`src/rtl/branch_pc_unit_if.sv`:
```
// EX-stage branch/jump control bundle between the pipeline and branch_pc_unit.
// The pipeline side (master) drives the i_* signals; the unit (slave) drives the o_* signals.
interface branch_pc_unit_if #(
    parameter int unsigned CNT_W = 16
);
    logic             i_stall;
    logic             i_is_branch;
    logic             i_is_jal;
    logic             i_is_jalr;
    logic [2:0]       i_funct3;
    logic             i_br_less;
    logic             i_br_equal;
    logic [31:0]      i_pc_ex;
    logic [31:0]      i_imm;
    logic [31:0]      i_rs1_data;

    logic             o_br_un;
    logic [31:0]      o_pc;
    logic [31:0]      o_pc_four;
    logic             o_taken;
    logic             o_flush;
    logic             o_misaligned;
    logic [CNT_W-1:0] o_br_total;
    logic [CNT_W-1:0] o_br_taken;

    modport master (
        output i_stall, i_is_branch, i_is_jal, i_is_jalr, i_funct3,
               i_br_less, i_br_equal, i_pc_ex, i_imm, i_rs1_data,
        input  o_br_un, o_pc, o_pc_four, o_taken, o_flush, o_misaligned,
               o_br_total, o_br_taken
    );

    modport slave (
        input  i_stall, i_is_branch, i_is_jal, i_is_jalr, i_funct3,
               i_br_less, i_br_equal, i_pc_ex, i_imm, i_rs1_data,
        output o_br_un, o_pc, o_pc_four, o_taken, o_flush, o_misaligned,
               o_br_total, o_br_taken
    );
endinterface

```
`src/rtl/branch_pc_unit.sv`:
```
// RV32I branch resolution and fetch PC register: decides taken/not-taken, redirects
// fetch, flushes IF/ID, counts conditional branches and traps on misaligned targets.
module branch_pc_unit #(
    parameter logic [31:0] RESET_PC = 32'h0000_0000,
    parameter int unsigned CNT_W    = 16
) (
    input  logic            i_clk,
    input  logic            i_reset,
    branch_pc_unit_if.slave bus
);

    typedef enum logic [1:0] {
        RUN      = 2'd0,
        REDIRECT = 2'd1,
        HALT     = 2'd2
    } state_t;

    state_t           state_q, state_d;
    logic [31:0]      pc_q, pc_d;
    logic [CNT_W-1:0] tot_q, tot_d;
    logic [CNT_W-1:0] tkn_q, tkn_d;
    logic             mis_q, mis_d;

    logic             br_cond;
    logic             branch_wins;
    logic             redirect_cond;
    logic [31:0]      rel_sum;
    logic [31:0]      jalr_sum;
    logic [31:0]      target;
    logic [31:0]      pc_plus4;
    logic             taken;
    logic             flush;

    always_comb begin
        br_cond = 1'b0;
        case (bus.i_funct3)
            3'b000:         br_cond = bus.i_br_equal;
            3'b001:         br_cond = !bus.i_br_equal;
            3'b100, 3'b110: br_cond = bus.i_br_less;
            3'b101, 3'b111: br_cond = !bus.i_br_less;
            default:        br_cond = 1'b0;
        endcase
    end

    // JALR outranks JAL, which outranks a conditional branch
    assign branch_wins   = bus.i_is_branch && !bus.i_is_jal && !bus.i_is_jalr;
    assign redirect_cond = bus.i_is_jalr || bus.i_is_jal || (bus.i_is_branch && br_cond);

    assign rel_sum  = bus.i_pc_ex + bus.i_imm;
    assign jalr_sum = bus.i_rs1_data + bus.i_imm;
    assign target   = bus.i_is_jalr ? (jalr_sum & 32'hFFFF_FFFE) : rel_sum;
    assign pc_plus4 = pc_q + 32'd4;

    always_ff @(posedge i_clk or negedge i_reset) begin
        if (!i_reset) begin
            state_q <= RUN;
            pc_q    <= RESET_PC;
            tot_q   <= '0;
            tkn_q   <= '0;
            mis_q   <= 1'b0;
        end else begin
            state_q <= state_d;
            pc_q    <= pc_d;
            tot_q   <= tot_d;
            tkn_q   <= tkn_d;
            mis_q   <= mis_d;
        end
    end

    always_comb begin
        state_d = state_q;
        pc_d    = pc_q;
        tot_d   = tot_q;
        tkn_d   = tkn_q;
        mis_d   = mis_q;
        taken   = 1'b0;
        flush   = 1'b0;
        case (state_q)
            RUN: begin
                if (!bus.i_stall) begin
                    if (branch_wins) begin
                        tot_d = tot_q + CNT_W'(1);
                        if (br_cond) begin
                            tkn_d = tkn_q + CNT_W'(1);
                        end
                    end
                    if (redirect_cond) begin
                        taken = 1'b1;
                        flush = 1'b1;
                        if (target[1:0] == 2'b00) begin
                            pc_d    = target;
                            state_d = REDIRECT;
                        end else begin
                            // trap: PC holds at the faulting fetch address
                            mis_d   = 1'b1;
                            state_d = HALT;
                        end
                    end else begin
                        pc_d = pc_plus4;
                    end
                end
            end
            REDIRECT: begin
                // EX holds the flush bubble here, so its controls are not looked at
                if (!bus.i_stall) begin
                    pc_d    = pc_plus4;
                    state_d = RUN;
                end
            end
            HALT: begin
                flush = 1'b1;
            end
            default: begin
                state_d = RUN;
            end
        endcase
    end

    assign bus.o_br_un      = bus.i_funct3[1];
    assign bus.o_pc         = pc_q;
    assign bus.o_pc_four    = pc_plus4;
    assign bus.o_taken      = taken;
    assign bus.o_flush      = flush;
    assign bus.o_misaligned = mis_q;
    assign bus.o_br_total   = tot_q;
    assign bus.o_br_taken   = tkn_q;

endmodule

```
`src/flat_wrapper.sv`:
```
// flat-port wrapper written by rule: the top's interface ports become plain ports
module branch_pc_unit_flat 
#(
    parameter logic [31:0] RESET_PC = 32'h0000_0000,
    parameter int unsigned CNT_W    = 16
)
  (i_clk, i_reset, bus_i_stall, bus_i_is_branch, bus_i_is_jal, bus_i_is_jalr, bus_i_funct3, bus_i_br_less, bus_i_br_equal, bus_i_pc_ex, bus_i_imm, bus_i_rs1_data, bus_o_br_un, bus_o_pc, bus_o_pc_four, bus_o_taken, bus_o_flush, bus_o_misaligned, bus_o_br_total, bus_o_br_taken);
  branch_pc_unit_if #(.CNT_W(CNT_W)) bus_i ();
  input  logic i_clk;
  input  logic i_reset;
  input wire logic [$bits(bus_i.i_stall)-1:0] bus_i_stall;
  input wire logic [$bits(bus_i.i_is_branch)-1:0] bus_i_is_branch;
  input wire logic [$bits(bus_i.i_is_jal)-1:0] bus_i_is_jal;
  input wire logic [$bits(bus_i.i_is_jalr)-1:0] bus_i_is_jalr;
  input wire logic [$bits(bus_i.i_funct3)-1:0] bus_i_funct3;
  input wire logic [$bits(bus_i.i_br_less)-1:0] bus_i_br_less;
  input wire logic [$bits(bus_i.i_br_equal)-1:0] bus_i_br_equal;
  input wire logic [$bits(bus_i.i_pc_ex)-1:0] bus_i_pc_ex;
  input wire logic [$bits(bus_i.i_imm)-1:0] bus_i_imm;
  input wire logic [$bits(bus_i.i_rs1_data)-1:0] bus_i_rs1_data;
  output wire logic [$bits(bus_i.o_br_un)-1:0] bus_o_br_un;
  output wire logic [$bits(bus_i.o_pc)-1:0] bus_o_pc;
  output wire logic [$bits(bus_i.o_pc_four)-1:0] bus_o_pc_four;
  output wire logic [$bits(bus_i.o_taken)-1:0] bus_o_taken;
  output wire logic [$bits(bus_i.o_flush)-1:0] bus_o_flush;
  output wire logic [$bits(bus_i.o_misaligned)-1:0] bus_o_misaligned;
  output wire logic [$bits(bus_i.o_br_total)-1:0] bus_o_br_total;
  output wire logic [$bits(bus_i.o_br_taken)-1:0] bus_o_br_taken;
  assign bus_i.i_stall = bus_i_stall;
  assign bus_i.i_is_branch = bus_i_is_branch;
  assign bus_i.i_is_jal = bus_i_is_jal;
  assign bus_i.i_is_jalr = bus_i_is_jalr;
  assign bus_i.i_funct3 = bus_i_funct3;
  assign bus_i.i_br_less = bus_i_br_less;
  assign bus_i.i_br_equal = bus_i_br_equal;
  assign bus_i.i_pc_ex = bus_i_pc_ex;
  assign bus_i.i_imm = bus_i_imm;
  assign bus_i.i_rs1_data = bus_i_rs1_data;
  assign bus_o_br_un = bus_i.o_br_un;
  assign bus_o_pc = bus_i.o_pc;
  assign bus_o_pc_four = bus_i.o_pc_four;
  assign bus_o_taken = bus_i.o_taken;
  assign bus_o_flush = bus_i.o_flush;
  assign bus_o_misaligned = bus_i.o_misaligned;
  assign bus_o_br_total = bus_i.o_br_total;
  assign bus_o_br_taken = bus_i.o_br_taken;
  branch_pc_unit #(.RESET_PC(RESET_PC), .CNT_W(CNT_W)) u_core (.i_clk(i_clk), .i_reset(i_reset), .bus(bus_i));
endmodule
```
`config.mk`:
```
export PLATFORM = ihp-sg13g2
export DESIGN_NAME = branch_pc_unit_flat
export DESIGN_NICKNAME = d
export VERILOG_FILES = /design/src/rtl/branch_pc_unit_if.sv /design/src/rtl/branch_pc_unit.sv /design/src/flat_wrapper.sv
export SDC_FILE = /design/constraint.sdc
export NUM_CORES = 1
export LEC_CHECK = 0
export ABC_AREA = 1
export BUFFER_PORTS_ARGS = -buffer_cell sg13g2_buf_2
export CORE_ASPECT_RATIO = 1.1
export CORE_MARGIN = 20
export CORE_UTILIZATION = 50
export CTS_BUF_LIST = sg13g2_buf_8
export CTS_CLUSTER_DIAMETER = 150
export CTS_CLUSTER_SIZE = 6
export DETAILED_ROUTE_END_ITERATION = 16
export GPL_TIMING_DRIVEN = 0
export PLACE_DENSITY = 0.81
export SLEW_MARGIN = 30
export SYNTH_ARGS = -nofsm -noshare
export SYNTH_HDL_FRONTEND = slang
export SYNTH_SLANG_ARGS = --single-unit
```
`constraint.sdc`:
```
create_clock -name i_clk -period 3.9 [get_ports i_clk]
set_clock_uncertainty 0.2 [all_clocks]
set_input_delay 0.195 -clock i_clk [delete_from_list [all_inputs] [get_ports i_clk]]
set_output_delay 0.195 -clock i_clk [all_outputs]
set_load 0.03 [all_outputs]
```
**After elaboration in Yosys (flattened, before gate mapping)**

Index checks and enable logic that the tools add are counted.

- Flip-flop bits (word level): 67
- Output and inout bits: 100
- Logic and storage cells: 60

- Add/sub/neg operators: 5
- Eq/ne operators: 11
- Mux-type cells: 16
- Bitwise logic cells: 3
- Reductions and logical operators: 20

Operators with widths:

| kind | count |
|---|---|
| $mux W32 | 5 |
| $add A32 B32 Y32 | 2 |
| $pmux W32 S2 | 1 |
| $add A16 B1 Y16 const B | 2 |
| $add A32 B3 Y32 const B | 1 |
| $reduce_and A4 Y1 | 4 |
| $eq A3 B3 Y1 const B | 4 |
| $mux W2 | 4 |
| $pmux W2 S3 | 1 |
| $logic_not A1 Y1 | 4 |
| $logic_not A2 Y1 | 2 |
| $ne A2 B2 Y1 const B | 2 |
| $pmux W1 S4 | 1 |
| $reduce_or A2 Y1 | 2 |
| $eq A3 B1 Y1 const B | 1 |
| $logic_and A1 B1 Y1 | 3 |
| $logic_not A3 Y1 | 1 |
| $mux W1 | 3 |
| $ne A3 B3 Y1 const B | 1 |
| $not A1 Y1 | 3 |
| $reduce_and A3 Y1 | 1 |
| $eq A2 B1 Y1 const B | 1 |
| $eq A2 B2 Y1 const B | 1 |
| $logic_or A1 B1 Y1 | 2 |
| other kinds (3) | 3 |

**Depth between registers and ports, before layout**

- Depth after elaboration: 8
- Depth in mapped cells: 39

**Least setup slack after synthesis**

OpenSTA, ideal clock, no wires.

- Path type: reg-to-reg
- Start: reg u_core.pc_q[2], in the netlist u_core.bus.o_pc[2]
- End: reg u_core.pc_q[31], in the netlist u_core.bus.o_pc[31]
- Setup time: 0.117 ns
- Arrival: 2.844 ns
- Data required time: 3.583 ns
- Slack: 0.739 ns
- Cell stages (with the launch flop): 35
- Path buffers: 0
- Period minus slack after synthesis: 3.161 ns
- Path through: dfrbpq_1 -> nand2_2 -> nor3_2 -> nand2_2 -> nor2_2 -> inv_2 -> nor2_2 -> inv_2 -> nor3_2 -> nand2_2 -> nor2_2 -> inv_2 -> nor2_2 -> inv_2 -> nor3_2 -> nand2_2 -> nor3_2 -> nand2_2 -> nor2_2 -> nand2_2 -> nor2_2 -> inv_2 -> nor2_2 -> inv_2 -> nor3_2 -> nand2_2 -> nor2_2 -> nand2_2 -> nor2_2 -> nand2_2 -> xnor2_1 -> nor2_2 -> nor2_1 -> nand2_1 -> nand2_2

- Longest elaborated chain between the ends: 4
- Elaborated cells between the ends (all ways): 5

RTL lines:

| what | line | RTL |
|---|---|---|
| from (decl) | branch_pc_unit.sv:19 | `logic [31:0] pc_q, pc_d;` |
| from (signal assigned) | branch_pc_unit.sv:63 | `pc_q <= pc_d;` |
| $add A32 B3 Y32 * | branch_pc_unit.sv:52 | `assign pc_plus4 = pc_q + 32'd4;` |
| via bus_o_pc_four[31] | flat_wrapper.sv:23 | `output wire logic [$bits(bus_i.o_pc_four)-1:0] bus_o_pc_four;` |
| $mux W32 | branch_pc_unit.sv:87 | `if (redirect_cond) begin` |
| $mux W32 | branch_pc_unit.sv:80 | `if (!bus.i_stall) begin` |
| $pmux W32 S2 * | branch_pc_unit.sv:78 | `case (state_q)` |

Mark *: on every way through the listed nets, which the timed path passes. The rest lies on a longest branch. The select of a mux whose other input is x is not followed.
A chain may end at the register's enable or synchronous reset.

**Worst setup path after layout**

- Start: reg u_core.pc_q[2], in the netlist u_core.bus.o_pc[2]
- End: out bus_o_pc_four[31]

- Longest elaborated chain between the ends: 1

RTL lines:

| what | line |
|---|---|
| $add A32 B3 Y32 | branch_pc_unit.sv:52 |
| to (decl) | flat_wrapper.sv:23 |

No other way between the ends.

==> out/qor.txt <==
status: finished, violations left
failing checks: max-fanout violations
syn_area_per_cell: 11.0 sq um
TritonCTS buffer count: 17
vias in the first global route: 7045
register area share after synthesis: 27.6%
Hold-fix buffers, CTS: 1
global-route wire length before repair: 45.7 mm
TritonCTS Sinks: 67
postcts setup bufs: 0
Overall Global Routing Usage: 10.4%
largest cells by area after synthesis: dfrbpq_1, nand2_1, inv_1
CTS tree: built
violation count after the first detailed-route iteration: 285
Min Clock Period, post-route: 3540 ps
Yosys Warn Count: 1
layout cell share with drive strength beyond 1: 22.7%
slowest stage delay, CP: 230 ps
Final ANT Viol Nets: 0
Synth area leader: dfrbpq_1
Final period util: 90.8%
Worst Min Path Start: bus_i_is_branch
grt ovf: 0
Mapped Area: 0.0119 sq mm
DRT Wirelength: 29.9 mm
MaxCap Viol Count: 0
IO buf count: 206
clk slew on worst S/H paths: 30 ps
Post-synth top flop: dfrbpq_1
gate count of the mapped netlist: 1082
DP Cell Count: 1319
initial antenna violation count: 0
ant diodes: 0
Nets: 1446
commonest non-fill, non-tap cells in the layout: nand2_1, buf_2, inv_1
Area growth, synth to finish: 21.7%
# resized after CTS: 0
max-fanout violation count: 1
gpl congestion: 0.570
Least-Margin Pin Slew: 318 ps
HP Class: in -> reg
Slew headroom: 87.3%
final hold violation count: 0
Non-Filler Instances: 1350
H-tree lvl count: 4
max-slew violations: 0
Filler cells: 1350
Final setup viols: 0
Pre-antenna DRT Iters: 5
Vias per Instance: 5.36
Clk Latency, worst-skew pair: 220 ps
detailed placement HPWL: 25.9 mm
row cnt: 42
Arr. time, crit path: 3150 ps
num ports: 207
Die W: 187 um
Synth Register Bits: 67
die area: 0.0377 sq mm
Reg2Reg Setup Slack: 610 ps
FF/Latch Area: 0.00328 sq mm
Peak VDD IR: 0.00416 V
Starting Density: 51.2%
R2R Path Start: u_core.bus.o_pc[2]$_DFFE_PN0P_
Hold Path Cell Cnt: 3
Yosys cell types: 30
Reg2Reg Depth: 34
Die Y-Extent: 202 um
TAP cells: 0
worst-case clock buffer depth: 2
Worst Hold End: u_core.bus.o_br_total[0]$_DFFE_PN0P_
CP endpoint kind: output port
pwr dens: 128 mW/mm^2
clk root buf: buf_8
static leakage: 0.615 uW
FMAX: 282 MHz
WL per Instance: 22.1 um
TNS Setup: 0 ps
Crit path required time: 3500 ps
core area: 0.0232 sq mm
Multi-input gate area: 0.00732 sq mm
DRC errors left: 0
r2r endpoint: u_core.bus.o_pc[31]$_DFFE_PN0P_
Worst setup SP type: register
Via Count: 7236
largest net degree at the start of global routing: 17
Max stage delay cell, worst path: dfrbpq_1
Synth top area share: 27.6%
most common cell after layout, fill and taps aside: nand2_1
CP Class: reg -> out
CP max FO: 5
RSZ-0062 raised after global routing: no
Synthesized Nets: 1189
report_power, final:
part | total, uW | switching [uW] | internal (uW)
combinational | 401 | 247 | 154
clock | 527 | 200 | 327
sequential | 921 | 6.84 | 914
worst max-delay path, delay by kind of cell, from the launching register on:
kind                   cells  cell delay (ps)
AND/OR/NAND/NOR           23             2140
buffers and inverters      7              410
flip-flops                 1              230
XOR/XNOR                   1              130
stage by stage:
step	worst slack (ps)	hold slack (ps)	util [%]	instance area, sq um	total power [uW]
finish	359	39.9	62.3	14500	1850
global route	16.1	63.8	62.3	14500	1930
CTS	367	36.8	62.3	14500	1860
detailed placement	625	71.9	60.2	14000	1330
global placement	760	70.2	59.2	13800	1310
floorplan	739	90.7	-	11900	1190
worst max-delay path by stage:
| stage | slack, ps | depth (start not counted) | end | from |
|---|---|---|---|---|
| after global routing | 20 | 31 | bus_o_pc_four[31] | u_core.bus.o_pc[2]$_DFFE_PN0P_ |
| after CTS | 370 | 31 | bus_o_pc_four[31] | u_core.bus.o_pc[2]$_DFFE_PN0P_ |
| after global placement | 760 | 31 | bus_o_pc_four[31] | u_core.bus.o_pc[2]$_DFFE_PN0P_ |
| final | 360 | 31 | bus_o_pc_four[31] | u_core.bus.o_pc[2]$_DFFE_PN0P_ |
| after detailed placement | 620 | 31 | bus_o_pc_four[31] | u_core.bus.o_pc[2]$_DFFE_PN0P_ |
| after floorplan | 740 | 34 | u_core.bus.o_pc[31]$_DFFE_PN0P_ | u_core.bus.o_pc[2]$_DFFE_PN0P_ |
metal layers:
| layer | track usage [%] | up-vias | wire length [um] |
|---|---|---|---|
| Metal1 | - | 3960 | - |
| Metal2 | 26.1 | 3126 | 15800 |
| Metal3 | 16.5 | 150 | 13400 |
| Metal4 | 0 | 0 | 738 |
| Metal5 | 0 | - | 0 |
synthesized netlist by cell type (all sizes together) (4+ instances only):
cell type  number
a21oi          99
a221oi          4
a22oi          16
and2            4
buf            23
dfrbpq         67
inv           186
nand2         256
nand2b         28
nand3          75
nand3b          5
nor2          145
nor2b          18
nor3           12
o21ai          54
or2            11
xnor2          53
xor2           19
cell type report:
cell class	count	share of cell area [%]
clock buffer	17	2.77
sequential	67	22.7
buffer	23	1.79
clock inverter	13	0.489
inverter	186	7.08
multi-input combinational	806	50.6
timing repair buffer	238	14.6
registers in the layout, summed over array words and instances (netlist names):
name / flops
u_core.state_q: 2
u_core.bus.o_misaligned: 1
u_core.bus.o_pc: 32
u_core.bus.o_br_taken: 16
u_core.bus.o_br_total: 16
cell families after synthesis:
logic type | Yosys count | share of synthesized area [%]
simple gates | 558 | 38.9
buf+inv | 209 | 10.8
compound gates | 176 | 13.9
xor+xnor | 72 | 8.79
flops | 67 | 27.6
(Power assumes the default switching activity.)
